<file path="src/rtl/fib_seq_gen.sv">
// Fibonacci program sequencer: issues a fixed SET/INC/COPY/ADD/STORE instruction
// stream to a register-file datapath so that R0 ends up holding F(N).
module fib_seq_gen (
    input  logic       clk,
    input  logic       rst,
    input  logic       start,
    input  logic [3:0] n_in,
    input  logic       instr_ready,
    output logic [2:0] opcode,
    output logic [1:0] op1,
    output logic [1:0] op2,
    output logic       instr_valid,
    output logic       busy,
    output logic       done
);

    typedef enum logic [3:0] {
        S_IDLE   = 4'd0,
        S_INIT_A = 4'd1,
        S_INIT_B = 4'd2,
        S_INC_B  = 4'd3,
        S_CHK    = 4'd4,
        S_CP_T   = 4'd5,
        S_ADD    = 4'd6,
        S_CP_A   = 4'd7,
        S_STORE  = 4'd8,
        S_DONE   = 4'd9
    } state_t;

    state_t     state_q, state_d;
    logic [3:0] cnt_q, cnt_d;
    logic [2:0] opcode_q, opcode_d;
    logic [1:0] op1_q, op1_d;
    logic [1:0] op2_q, op2_d;
    logic       valid_q, valid_d;
    logic       busy_q, busy_d;
    logic       done_q, done_d;
    logic       acc_s;

    assign acc_s       = valid_q & instr_ready;
    assign opcode      = opcode_q;
    assign op1         = op1_q;
    assign op2         = op2_q;
    assign instr_valid = valid_q;
    assign busy        = busy_q;
    assign done        = done_q;

    // Next state and loop counter; instruction states advance only on handshake
    always_comb begin
        state_d = state_q;
        cnt_d   = cnt_q;
        case (state_q)
            S_IDLE: begin
                if (start) begin
                    state_d = S_INIT_A;
                    cnt_d   = n_in;
                end else begin
                    state_d = S_IDLE;
                end
            end
            S_INIT_A: begin
                if (acc_s) state_d = S_INIT_B;
                else       state_d = S_INIT_A;
            end
            S_INIT_B: begin
                if (acc_s) state_d = S_INC_B;
                else       state_d = S_INIT_B;
            end
            S_INC_B: begin
                if (acc_s) state_d = S_CHK;
                else       state_d = S_INC_B;
            end
            S_CHK: begin
                if (cnt_q == 4'd0) state_d = S_STORE;
                else               state_d = S_CP_T;
            end
            S_CP_T: begin
                if (acc_s) state_d = S_ADD;
                else       state_d = S_CP_T;
            end
            S_ADD: begin
                if (acc_s) state_d = S_CP_A;
                else       state_d = S_ADD;
            end
            S_CP_A: begin
                if (acc_s) begin
                    state_d = S_CHK;
                    cnt_d   = cnt_q - 4'd1;
                end else begin
                    state_d = S_CP_A;
                end
            end
            S_STORE: begin
                if (acc_s) state_d = S_DONE;
                else       state_d = S_STORE;
            end
            S_DONE:  state_d = S_IDLE;
            default: state_d = S_IDLE;
        endcase
    end

    // Output decode from the next state so the registered outputs line up with it
    always_comb begin
        opcode_d = 3'b000;
        op1_d    = 2'b00;
        op2_d    = 2'b00;
        valid_d  = 1'b0;
        busy_d   = (state_d != S_IDLE);
        done_d   = (state_d == S_DONE);
        case (state_d)
            S_INIT_A: begin opcode_d = 3'b001; op1_d = 2'b00; op2_d = 2'b00; valid_d = 1'b1; end
            S_INIT_B: begin opcode_d = 3'b001; op1_d = 2'b01; op2_d = 2'b00; valid_d = 1'b1; end
            S_INC_B:  begin opcode_d = 3'b010; op1_d = 2'b01; op2_d = 2'b00; valid_d = 1'b1; end
            S_CP_T:   begin opcode_d = 3'b111; op1_d = 2'b10; op2_d = 2'b01; valid_d = 1'b1; end
            S_ADD:    begin opcode_d = 3'b110; op1_d = 2'b01; op2_d = 2'b00; valid_d = 1'b1; end
            S_CP_A:   begin opcode_d = 3'b111; op1_d = 2'b00; op2_d = 2'b10; valid_d = 1'b1; end
            S_STORE:  begin opcode_d = 3'b101; op1_d = 2'b00; op2_d = 2'b00; valid_d = 1'b1; end
            default:  begin opcode_d = 3'b000; op1_d = 2'b00; op2_d = 2'b00; valid_d = 1'b0; end
        endcase
    end

    // State, counter and registered outputs
    always_ff @(posedge clk or posedge rst) begin
        if (rst) begin
            state_q  <= S_IDLE;
            cnt_q    <= 4'd0;
            opcode_q <= 3'b000;
            op1_q    <= 2'b00;
            op2_q    <= 2'b00;
            valid_q  <= 1'b0;
            busy_q   <= 1'b0;
            done_q   <= 1'b0;
        end else begin
            state_q  <= state_d;
            cnt_q    <= cnt_d;
            opcode_q <= opcode_d;
            op1_q    <= op1_d;
            op2_q    <= op2_d;
            valid_q  <= valid_d;
            busy_q   <= busy_d;
            done_q   <= done_d;
        end
    end

endmodule

</file>
<file path="config.mk">
export PLATFORM = ihp-sg13g2
export DESIGN_NAME = fib_seq_gen
export DESIGN_NICKNAME = d
export VERILOG_FILES = /design/src/rtl/fib_seq_gen.sv
export SDC_FILE = /design/constraint.sdc
export NUM_CORES = 1
export LEC_CHECK = 0
export BUFFER_PORTS_ARGS = -buffer_cell sg13g2_buf_4
export CAP_MARGIN = 25
export CORE_AREA = 18 18 81 84
export DETAILED_ROUTE_END_ITERATION = 6
export DIE_AREA = 0 0 99 102
export PLACE_DENSITY = 0.79
export SKIP_CTS_REPAIR_TIMING = 1
export SLEW_MARGIN = 10
export SYNTH_ARGS = -nofsm -noshare
export SYNTH_HDL_FRONTEND = slang
export SYNTH_SLANG_ARGS = --single-unit
</file>
<file path="constraint.sdc">
create_clock -name clk -period 2 [get_ports clk]
set_input_delay 0.1 -clock clk [delete_from_list [all_inputs] [get_ports clk]]
set_output_delay 0.1 -clock clk [all_outputs]
set_load 0.005 [all_outputs]
</file>
Word level (Yosys, flattened, before mapping)
Cells that the tools add are included.
{"block": "totals", "reg_bits": 18, "input_bits": 8, "wordCells": 54}
{"block": "op_classes", "n_addsub": 1, "n_eq_ne": 18, "mux": 17, "bitwise": 1, "n_reduce_logical": 9}
{"op": "one-hot mux 4 bit (9 select lines)", "n": 1}
{"op": "== test 4 x 3 -> 1 bit (second input constant)", "n": 7}
{"op": "== test 4 x 2 -> 1 bit (second input constant)", "n": 4}
{"op": "one-hot mux 3 bit (5 select lines)", "n": 1}
{"op": "== test 4 bit (second input constant)", "n": 3}
{"op": "2-to-1 mux 4 bit", "n": 3}
{"op": "== test 4 x 1 -> 1 bit (second input constant)", "n": 2}
{"op": "zero test 4 bit", "n": 2}
{"op": "one-hot mux 2 bit (2 select lines)", "n": 2}
{"op": "one-hot mux 4 bit (2 select lines)", "n": 1}
{"op": "OR reduction 7 bit", "n": 1}
{"op": "2-to-1 mux 2 bit", "n": 3}
{"op": "2-to-1 mux 1 bit", "n": 5}
{"op": "inequality test 2 bit (second input constant)", "n": 2}
{"op": "nonzero test 4 bit", "n": 1}
{"op": "OR reduction 2 bit", "n": 2}
{"op": "subtractor 4 x 1 -> 4 bit (second input constant)", "n": 1}
{"op": "2-to-1 mux 3 bit", "n": 1}
{"op": "AND reduction 3 bit", "n": 1}
{"op": "OR reduction 3 bit", "n": 1}
{"op": "nonzero test 2 bit", "n": 1}
{"op": "bitwise AND 1 bit", "n": 1}

Depth between registers and ports, before layout
Gate-level depths: netlist of the first run.
{"block": "depth", "depth_word": 6, "depth_mapped": 6, "ltp_nobuf": 6}

Worst setup path after synthesis of the first run
OpenSTA, ideal clock, no wires.
{"block": "synth_timing", "kind": "register -> register", "start": "register valid_q, in the netlist instr_valid", "end": "register op1_q[0], in the netlist op1[0]", "setup_time_ns": 0.117, "arrival_time_ns": 0.943, "path_slack_ns": 0.940, "stages_incl_launch_ff": 6, "path_buffers": 0, "period_less_slack_ns": 1.060, "path_cell_list": "dfrbpq_1 -> and2_2 -> mux2_1 -> a221oi_1 -> nand2b_1 -> and2_1"}
{"block": "synth_via", "elab_chain_cells": 6, "word_cells_on_any_way": 15, "classes_between": "eq/ne: 4; mux: 9; bitwise: 1; reduce/logical: 1"}
{"element": "start, declared", "line_no": "35", "source": "logic valid_q, valid_d;"}
{"element": "start signal, assigned", "line_no": "139", "source": "valid_q <= valid_d;"}
{"element": "bitwise AND 1 bit *", "line_no": "40", "source": "assign acc_s = valid_q & instr_ready;"}
{"element": "2-to-1 mux 1 bit (tied with other cells)", "line_no": "66, 82, 94"}
{"element": "one-hot mux 4 bit (9 select lines) *", "line_no": "52", "source": "case (state_q)"}
{"element": "== test 4 x 3 -> 1 bit or == test 4 x 2 -> 1 bit (tied branches)", "line_no": "110", "source": "case (state_d)"}
{"element": "OR reduction 3 bit (no source line)"}
{"element": "one-hot mux 2 bit (2 select lines) *", "line_no": "110"}
{"element": "via op1_d[0]", "line_no": "33", "source": "logic [1:0] op1_q, op1_d;"}
{"element": "end signal, assigned", "line_no": "137", "source": "op1_q <= op1_d;"}
{"element": "end, declared", "line_no": "33"}
The timed path passes the listed nets; every way through them passes the cells marked *.
A chain may end at the register's enable or synchronous reset.

Worst setup path in the final report of the first run
{"block": "layout_timing", "start": "register state_q[3]", "end": "register cnt_q[1]"}
{"block": "layout_via", "elab_chain_cells": 3, "word_cells_on_any_way": 7, "classes_between": "eq/ne: 3; mux: 1; reduce/logical: 3"}
{"element": "start, declared", "line_no": "30", "source": "state_t state_q, state_d;"}
{"element": "start signal, assigned", "line_no": "134", "source": "state_q <= state_d;"}
{"element": "== test 4 x 3 -> 1 bit or zero test 4 bit (tied branches)", "line_no": "52"}
{"element": "inequality test 2 bit (no source line) or nonzero test 2 bit (tied branches)"}
{"element": "AND reduction 3 bit (no source line)"}
{"element": "end signal, assigned", "line_no": "135", "source": "cnt_q <= cnt_d;"}
{"element": "end, declared", "line_no": "31", "source": "logic [3:0] cnt_q, cnt_d;"}
Several ways; a longest one is shown, not always the timed one.

==> impl_metrics.py, run 1 <==
metrics = {
    "power_and_ir_drop": {
        "p_per_area_nw_per_um2": 741,
        "vdd_drop_max_mv": 7.02,
        "p_leak_nw": 137,
    },
    "clock_network": {
        "cts-root-buf": "buf_2",
        "clock_sink_count": 17,
        "cts_buffers": 5,
        "tritoncts": "done",
        "cts_max_level": 2,
        "clkLatencyLatePin_ns": 0.19,
        "clk_pin_slew_ns": 0.05,
        "clockBufferDepth": 2,
    },
    "logic_synthesis": {
        "ys_seq_area_share_pct": 47.5,
        "syn-mean-instance-area_um2": 16.2,
        "yosysWarnings": 1,
        "syn_nets": 116,
        "ys_types": 30,
        "ys_ff_latch": 17,
        "synth-main-ff-cell": "dfrbpq_1",
        "synth_top_area_share_pct": 47.5,
        "synth_top_area_cell": "dfrbpq_1",
        "syn_area_um2": 1750,
        "synthCells": 108,
        "synth.area.top_cells": "dfrbpq_1, o21ai_1, mux2_1, nor2_1, nand2b_1",
        "yosys-top-cells-count": "dfrbpq_1, o21ai_1, nor2_1, inv_1",
        "synthMostInstantiatedCell": "dfrbpq_1",
    },
    "sta": {
        "rsz0062_at_grt": "no",
        "fin_setup_tns_ns": 0,
        "fmax_ghz": 0.776,
        "slew_violations": 0,
        "slew_headroom_pct": 87.3,
        "period_share_pct": 64.4,
        "hold_violations": 0,
        "skew_ns": 0.00652,
        "drv_fanout": 0,
        "finalCriticalPeriod_ns": 1.29,
        "worst_pin_slew_ns": 0.320,
        "finalSetupViolations": 0,
    },
    "placement": {
        "port_buffers": 17,
        "dp_hpwl_mm": 2.58,
        "dpl_cell_area_um2": 1970,
        "gp_congestion": 0.492,
    },
    "routing": {
        "wl_mm": 3.25,
        "routed_via_density": 6.57,
        "dr.first_iter.drc_count": 104,
        "firstDrtPassIters": 4,
        "routedWlPerCell_um": 24.3,
        "dr_total_vias": 881,
        "drc": 0,
        "final_antenna_net_count": 0,
    },
    "finish": {
        "final-seq-area_um2": 833,
        "n_fill_cell": 226,
        "design_area_um2": 2040,
        "syn2layout_area_growth_pct": 16.1,
        "layout-drive-gt1-share_pct": 21.6,
        "multi_input_area_um2": 798,
        "antenna_cells": 0,
        "fin_nets": 141,
    },
    "hold_path": {
        "hold_class": "input port to register",
    },
    "setup_path": {
        "path_max_fanout": 8,
        "cp.arrival_ns": 1.34,
        "crit_path_start_kind": "register",
        "worstSetupPathType": "register to register",
        "cp.required_ns": 2.05,
        "endpoint_kind": "register",
    },
    "global_route": {
        "antenna_found_initial": 0,
        "grt_pass1_vias": 829,
        "grt_pass1_wl_mm": 5.23,
        "grt_max_degree": 9,
        "grt_usage_pct": 4.82,
        "gr-total-overflow": 0,
    },
    "floorplanning": {
        "dieArea_um2": 10100,
        "top_level_ports": 18,
        "coreArea_um2": 4010,
        "start_util_pct": 43.7,
        "rows": 17,
        "taps": 0,
        "die_height_um": 102,
        "die_w_um": 99,
    },
    "job": {
        "max_cap_violations": 0,
    },
    "status": {
        "outcome": "complete, no violations",
    },
}
==> sequential cells by signal, indices dropped and copies added (netlist names) <==
| name | cells |
|---|---|
| op2 | 1 |
| cnt_q | 4 |
| op1 | 2 |
| done | 1 |
| busy | 1 |
| opcode | 3 |
| instr_valid | 1 |
| state_q | 4 |
==> worst paths after layout <==
check / from / endpoint / slack [ns] / cells after the start
max in group asynchronous: rst / opcode[0] / 1.47 / 3
setup reg to reg: state_q[3] / cnt_q[1] / 0.71 / 6
hold reg to reg: cnt_q[3] / cnt_q[3] / 0.33 / 2
min in group asynchronous: rst / op2[1] / 0.21 / 2
setup / recovery: state_q[3] / cnt_q[1] / 0.71 / 6
hold / removal: n_in[0] / cnt_q[0] / 0.11 / 3
==> routing by layer <==
metal,global-route usage (%),up-vias,routed length [µm]
Metal2,12.1,406,1640
Metal4,0.611,2,197
Metal5,0,-,7
Metal1,-,436,-
Metal3,7.10,37,1410
==> layout make-up <==
cell class                      instances  share of cell area, %
Clock buffer                            5                   2.23
Clock inverter                          3                  0.802
Inverter                                8                   2.23
Multi-Input combinational cell         77                   39.2
Sequential cell                        17                   40.9
Timing Repair Buffer                   24                   14.6
==> critical path, cell delays in order, from the launching register on <==
cell and delay (ns):
dfrbpq_1 0.23, buf_1 0.14, nor2b_1 0.14, nand3_1 0.32, nor3_1 0.15, a21oi_1 0.07, o21ai_1 0.11
==> report_power, final <==
group	switching, W	internal (W)	total, W
Combinational	0.000318	0.000314	0.000632
Sequential	0.0000791	0.000670	0.000749
Clock	0.0000745	0.0000540	0.000129
==> logic make-up after synthesis <==
group / after synthesis / share of synthesized area, %
multiplexers: 5 / 5.18
AO/OA/AOI/OAI: 23 / 13.8
XOR/XNOR: 2 / 1.66
flip-flops: 17 / 47.5
buffers and inverters: 14 / 6.94
AND/OR/NAND/NOR: 47 / 24.9
==> stage by stage <==
step                      hold WS [ns]  utilization (%)  std cells  setup WS (ns)  total power [W]
after global routing             0.103             50.8        134          0.587          0.00162
after detailed placement         0.319             49.2        126          0.734          0.00138
after CTS                        0.110             50.8        134          0.719          0.00151
final                            0.111             50.8        134          0.712          0.00151
after floorplan                  0.228                -        108          0.940          0.00120
after global placement           0.300             49.2        126          0.822          0.00136
==> cells in the final DEF (no fill, tap or decap) <==
cell / Yosys / layout
dfrbpq_1: 17 / 17
buf_4: 2 / 17
o21ai_1: 11 / 11
inv_1: 7 / 10
nor2_1: 9 / 9
buf_1: 2 / 7
nand2b_1: 6 / 6
nor3_1: 6 / 6
nand3_1: 5 / 5
mux2_1: 5 / 5
nand2_1: 5 / 5
buf_2: 1 / 5
a21oi_1: 4 / 4
a21oi_2: 3 / 3
and2_1: 3 / 3
and2_2: 2 / 2
nor2b_1: 2 / 2
and3_1: 2 / 2
a22oi_1: 2 / 2
nor4_1: 2 / 2
a21o_1: 2 / 2
or3_1: 2 / 2
or3_2: 1 / 1
or4_1: 1 / 1
a221oi_1: 1 / 1
inv_2: 1 / 1
xnor2_1: 1 / 1
nand3b_1: 1 / 1
xor2_1: 1 / 1
No activity file was read; power rests on OpenSTA's default activity.
==> run 2, diff against run 1 <==
Clock period 2 ns to 1.3 ns, I/O delays scaled along.
==> run 2 against run 1 <==
Compared with the run above:
- fmax up 7.5%
- largest power group unchanged
- cell count up 1.5%
- clock skew up 0.0097 ns
- global-route usage down 0.083 points
- worst hold slack worse by 0.045 ns
- clock-buffer cell count unchanged
- worst setup slack worse by 0.61 ns
- first-iteration DRC count down 45%
- critical path depth down 1
- design area up 0.89%
- sequential cell count unchanged
==> impl_metrics.py, run 2 (same netlist as run 1, synthesis figures left out) <==
metrics = {
    "hold_path": {
        "hold_class": "input port to register",
    },
    "sta": {
        "slew_headroom_pct": 87.7,
        "worst_pin_slew_ns": 0.308,
        "skew_ns": 0.0162,
        "drv_fanout": 0,
        "fin_setup_tns_ns": 0,
        "finalCriticalPeriod_ns": 1.20,
        "finalSetupViolations": 0,
        "period_share_pct": 92.2,
        "rsz0062_at_grt": "no",
        "hold_violations": 0,
        "fmax_ghz": 0.834,
        "slew_violations": 0,
    },
    "finish": {
        "syn2layout_area_growth_pct": 17.2,
        "fin_nets": 143,
        "n_fill_cell": 232,
        "layout-drive-gt1-share_pct": 22.1,
        "final_cell_mix": "dfrbpq_1, buf_4, o21ai_1",
        "antenna_cells": 0,
        "fin_util_pct": 51.2,
    },
    "routing": {
        "routed.top_layer": "Metal4",
        "firstDrtPassIters": 4,
        "wl_mm": 3.07,
        "final_antenna_net_count": 0,
        "wl_metal4_um": 22,
        "drc": 0,
        "wl_metal3_mm": 1.32,
        "wl_metal2_mm": 1.73,
        "routed_via_density": 5.98,
        "dr_total_vias": 813,
        "dr.first_iter.drc_count": 57,
        "routedWlPerCell_um": 22.6,
    },
    "power_and_ir_drop": {
        "vdd_drop_max_mv": 5.61,
        "p_leak_nw": 135,
        "sw_frac_of_total_pct": 31.1,
        "p_clk_share_pct": 8.9,
        "comb_power_share_pct": 41.9,
        "internal-power_w": 0.00161,
        "p_per_area_nw_per_um2": 1140,
        "p_sw_w": 0.000726,
        "power_frac_seq_pct": 49.3,
    },
    "global_route": {
        "grt_max_degree": 9,
        "grt_usage_pct": 4.74,
        "grt_pass1_wl_mm": 5.04,
        "gr-total-overflow": 0,
        "grt_pass1_vias": 782,
        "antenna_found_initial": 0,
    },
    "floorplanning": {
        "taps": 0,
        "die_height_um": 102,
        "coreArea_um2": 4010,
        "rows": 17,
        "start_util_pct": 43.7,
        "die_w_um": 99,
        "top_level_ports": 18,
        "dieArea_um2": 10100,
    },
    "setup_path": {
        "path_max_fanout": 5,
        "crit_path_start_kind": "register",
        "cp.arrival_ns": 1.27,
        "endpoint_kind": "register",
        "worstSetupPathType": "register to register",
        "cp.required_ns": 1.37,
    },
    "clock_network": {
        "clock_sink_count": 17,
        "tritoncts": "done",
        "cts_max_level": 2,
        "cts-root-buf": "buf_2",
        "clk_pin_slew_ns": 0.07,
        "cts_buffers": 5,
        "clkLatencyLatePin_ns": 0.20,
        "clockBufferDepth": 2,
    },
    "job": {
        "max_cap_violations": 0,
    },
    "placement": {
        "port_buffers": 17,
        "gp_congestion": 0.495,
        "dp_hpwl_mm": 2.42,
    },
    "status": {
        "outcome": "complete, no violations",
    },
}
run 2: cell types whose count changed in the layout (fill, tap and decap cells not counted), sizes merged:
| cell | before | now |
|---|---|---|
| buf | 29 | 31 |
run 2: final cells by class:
class                   count  area [µm²]  area share, %
inverters                   8        45.4           2.21
repair buffers             26         312           15.2
multi-input cells          77         802           39.0
flip-flops and latches     17         833           40.5
clock inverters             3        16.3          0.795
clock buffers               5        45.4           2.21
run 2: final timing paths:
kind | from | slack, ns | depth (start not counted) | endpoint
worst max-delay path | instr_valid | 0.10 | 5 | op1[0]
worst min-delay path | n_in[0] | 0.07 | 3 | cnt_q[0]
worst max register to register | instr_valid | 0.10 | 5 | op1[0]
worst min register to register | cnt_q[3] | 0.33 | 2 | cnt_q[3]
max in group asynchronous | rst | 0.85 | 3 | cnt_q[1]
min in group asynchronous | rst | 0.22 | 2 | op2[1]
run 2: power groups by stage:
| stage | Combinational (W) | Clock, W | Sequential, W |
|---|---|---|---|
| 4_1_cts | 0.000976 | 0.000212 | 0.00115 |
| 6_report | 0.000977 | 0.000207 | 0.00115 |
| 3_3_place_gp | 0.000943 | 0 | 0.00116 |
| 3_5_place_dp | 0.000966 | 0 | 0.00116 |
| 2_1_floorplan | 0.000740 | 0 | 0.00111 |
| 5_1_grt | 0.00110 | 0.000240 | 0.00117 |
run 2: per-layer routing:
metal / track usage [%] / up-vias
Metal2: 12.2 / 367
Metal3: 7.21 / 8
Metal1: - / 438
Metal4: 0 / 0
Metal5: 0 / -
run 2: per-stage QoR:
stage | hold slack, ns | cell area, µm² | cells | power, W | setup WS, ns
6_report | 0.0654 | 2050 | 136 | 0.00233 | 0.102
5_1_grt | 0.0493 | 2050 | 136 | 0.00251 | 0.00681
4_1_cts | 0.0612 | 2050 | 136 | 0.00234 | 0.107
3_5_place_dp | 0.279 | 1990 | 128 | 0.00213 | 0.142
3_3_place_gp | 0.266 | 1990 | 128 | 0.00210 | 0.176
2_1_floorplan | 0.193 | 1750 | 108 | 0.00185 | 0.240
run 2: worst max-delay path, stage by stage (launching register included):
cell and delay, ns:
dfrbpq_1 0.23, and2_2 0.15, mux2_1 0.16, a221oi_1 0.28, nand2b_1 0.16, and2_1 0.09
==> run 3, diff against run 2 <==
Settings changed: BUFFER_PORTS_ARGS -buffer_cell sg13g2_buf_4 to -buffer_cell sg13g2_buf_2.
==> run 3 against run 2 <==
Compared with the run above:
- worst hold slack improved by 0.026 ns
- fmax decreased by 2.1%
- critical path type unchanged
- sequential cell count unchanged
- clock-buffer cell count unchanged
- highest routed layer unchanged
- worst setup slack got worse by 0.025 ns
- die area unchanged
- design area decreased by 4.2%
- utilization decreased by 2.1 points
- via count increased by 9.7%
==> impl_metrics.py, run 3 (same netlist as run 1, synthesis figures left out) <==
metrics = {
    "power_and_ir_drop": {
        "p_sw_w": 0.000745,
        "power_frac_seq_pct": 49.5,
        "vdd_drop_max_mv": 7.91,
        "p_clk_share_pct": 8.7,
        "p_leak_nw": 138,
        "p_per_area_nw_per_um2": 1180,
        "power_w": 0.00231,
        "comb_power_share_pct": 41.8,
        "sw_frac_of_total_pct": 32.2,
        "internal-power_w": 0.00157,
    },
    "sta": {
        "drv_fanout": 0,
        "slew_violations": 0,
        "slew_headroom_pct": 91.6,
        "finalCriticalPeriod_ns": 1.22,
        "worst_pin_slew_ns": 0.210,
        "skew_ns": 0.00545,
        "hold_violations": 0,
        "fmax_ghz": 0.817,
        "fin_setup_tns_ns": 0,
        "period_share_pct": 94.1,
        "finalSetupViolations": 0,
    },
    "global_route": {
        "gr-total-overflow": 0,
        "grt_pass1_wl_mm": 5.23,
        "grt_max_degree": 9,
        "use_metal4_pct": 0,
        "use_metal2_pct": 12.6,
        "grt_usage_pct": 4.75,
        "grt_pass1_vias": 827,
        "antenna_found_initial": 0,
        "top_usage_layer": "Metal2",
        "grt_util_metal3_pct": 6.99,
    },
    "setup_path": {
        "path_max_fanout": 8,
        "rr_worst_depth": 7,
        "worstSetupPathType": "register to register",
        "cp.required_ns": 1.37,
        "crit_path_start_kind": "register",
        "cp.arrival_ns": 1.29,
        "timing.rr.end": "op1[0]",
        "r2r_start": "state_q[3]",
        "startpoint": "state_q[3]",
        "endpoint_kind": "register",
        "rrSetupSlack_ns": 0.08,
    },
    "hold_path": {
        "hold_class": "input port to register",
        "holdPathEnd": "cnt_q[1]",
        "min_from": "n_in[1]",
        "hold_depth": 3,
    },
    "clock_network": {
        "cts-root-buf": "buf_2",
        "clkLatencyLatePin_ns": 0.19,
        "clockBufferDepth": 2,
        "clock_sink_count": 17,
        "clk_pin_slew_ns": 0.06,
        "tritoncts": "done",
        "cts_buffers": 5,
        "cts_max_level": 2,
    },
    "finish": {
        "fin_nets": 144,
        "antenna_cells": 0,
        "layout-drive-gt1-share_pct": 22.6,
        "syn2layout_area_growth_pct": 12.3,
        "layout_commonest_cell": "buf_2",
        "n_fill_cell": 235,
        "final_cell_mix": "buf_2, dfrbpq_1, o21ai_1",
    },
    "routing": {
        "dr.first_iter.drc_count": 93,
        "wl_metal2_mm": 1.58,
        "wl_mm": 3.22,
        "routedWlPerCell_um": 23.5,
        "wl_metal3_mm": 1.42,
        "wl_metal4_um": 226,
        "dr_total_vias": 892,
        "drc": 0,
        "final_antenna_net_count": 0,
        "routed_via_density": 6.51,
        "firstDrtPassIters": 4,
    },
    "floorplanning": {
        "die_w_um": 99,
        "start_util_pct": 43.7,
        "coreArea_um2": 4010,
        "dieArea_um2": 10100,
        "die_height_um": 102,
        "taps": 0,
        "top_level_ports": 18,
        "rows": 17,
    },
    "status": {
        "outcome": "complete, no violations",
    },
    "placement": {
        "gp_congestion": 0.489,
        "port_buffers": 17,
        "dp_hpwl_mm": 2.46,
    },
    "job": {
        "max_cap_violations": 0,
    },
}
==> run 3: per-layer routing <==
metal,vias up,share of wire [%]
Metal2,406,49
Metal5,-,0
Metal1,438,-
Metal3,48,44
Metal4,0,7.0
==> run 3: power by group through the flow <==
| stage | clock network, W | registers, W | logic (W) |
|---|---|---|---|
| floorplan | 0 | 0.00111 | 0.000740 |
| global route | 0.000232 | 0.00117 | 0.00107 |
| global placement | 0 | 0.00115 | 0.000909 |
| finish | 0.000200 | 0.00115 | 0.000967 |
| detailed placement | 0 | 0.00116 | 0.000927 |
| CTS | 0.000204 | 0.00115 | 0.000938 |
==> run 3: worst max-delay path, stage by stage, from the launching register on <==
cell and delay [ns]:
dfrbpq_1 0.28, buf_2 0.16, nand2b_1 0.11, a21oi_2 0.07, a221oi_1 0.14, buf_2 0.15, nand2b_1 0.10, and2_1 0.09
==> run 3: worst max-delay path by stage <==
stage | to | depth (start not counted)
6_report | op1[0] | 7
5_1_grt | op2[1] | 7
4_1_cts | op1[0] | 5
3_5_place_dp | op1[0] | 5
3_3_place_gp | op1[0] | 5
2_1_floorplan | op1[0] | 5
==> run 3: through the flow <==
stage          hold slack (ns)  std cells  cell area, µm²  worst slack (ns)  util [%]
3_3_place_gp             0.287        128            1900             0.193      47.3
6_report                0.0911        137            1970            0.0763      49.1
4_1_cts                 0.0862        136            1960            0.0800      48.9
5_1_grt                 0.0687        137            1970           -0.0190      49.1
2_1_floorplan            0.193        108            1750             0.240         -
3_5_place_dp             0.285        128            1900             0.104      47.3
==> run 3: cell type report <==
cell class | count | area, µm² | area share, %
Clock inverter | 3 | 16.3 | 0.829
Multi-Input combinational cell | 77 | 798 | 40.6
Inverter | 8 | 45.4 | 2.30
Sequential cell | 17 | 833 | 42.3
Timing Repair Buffer | 27 | 230 | 11.7
Clock buffer | 5 | 45.4 | 2.30
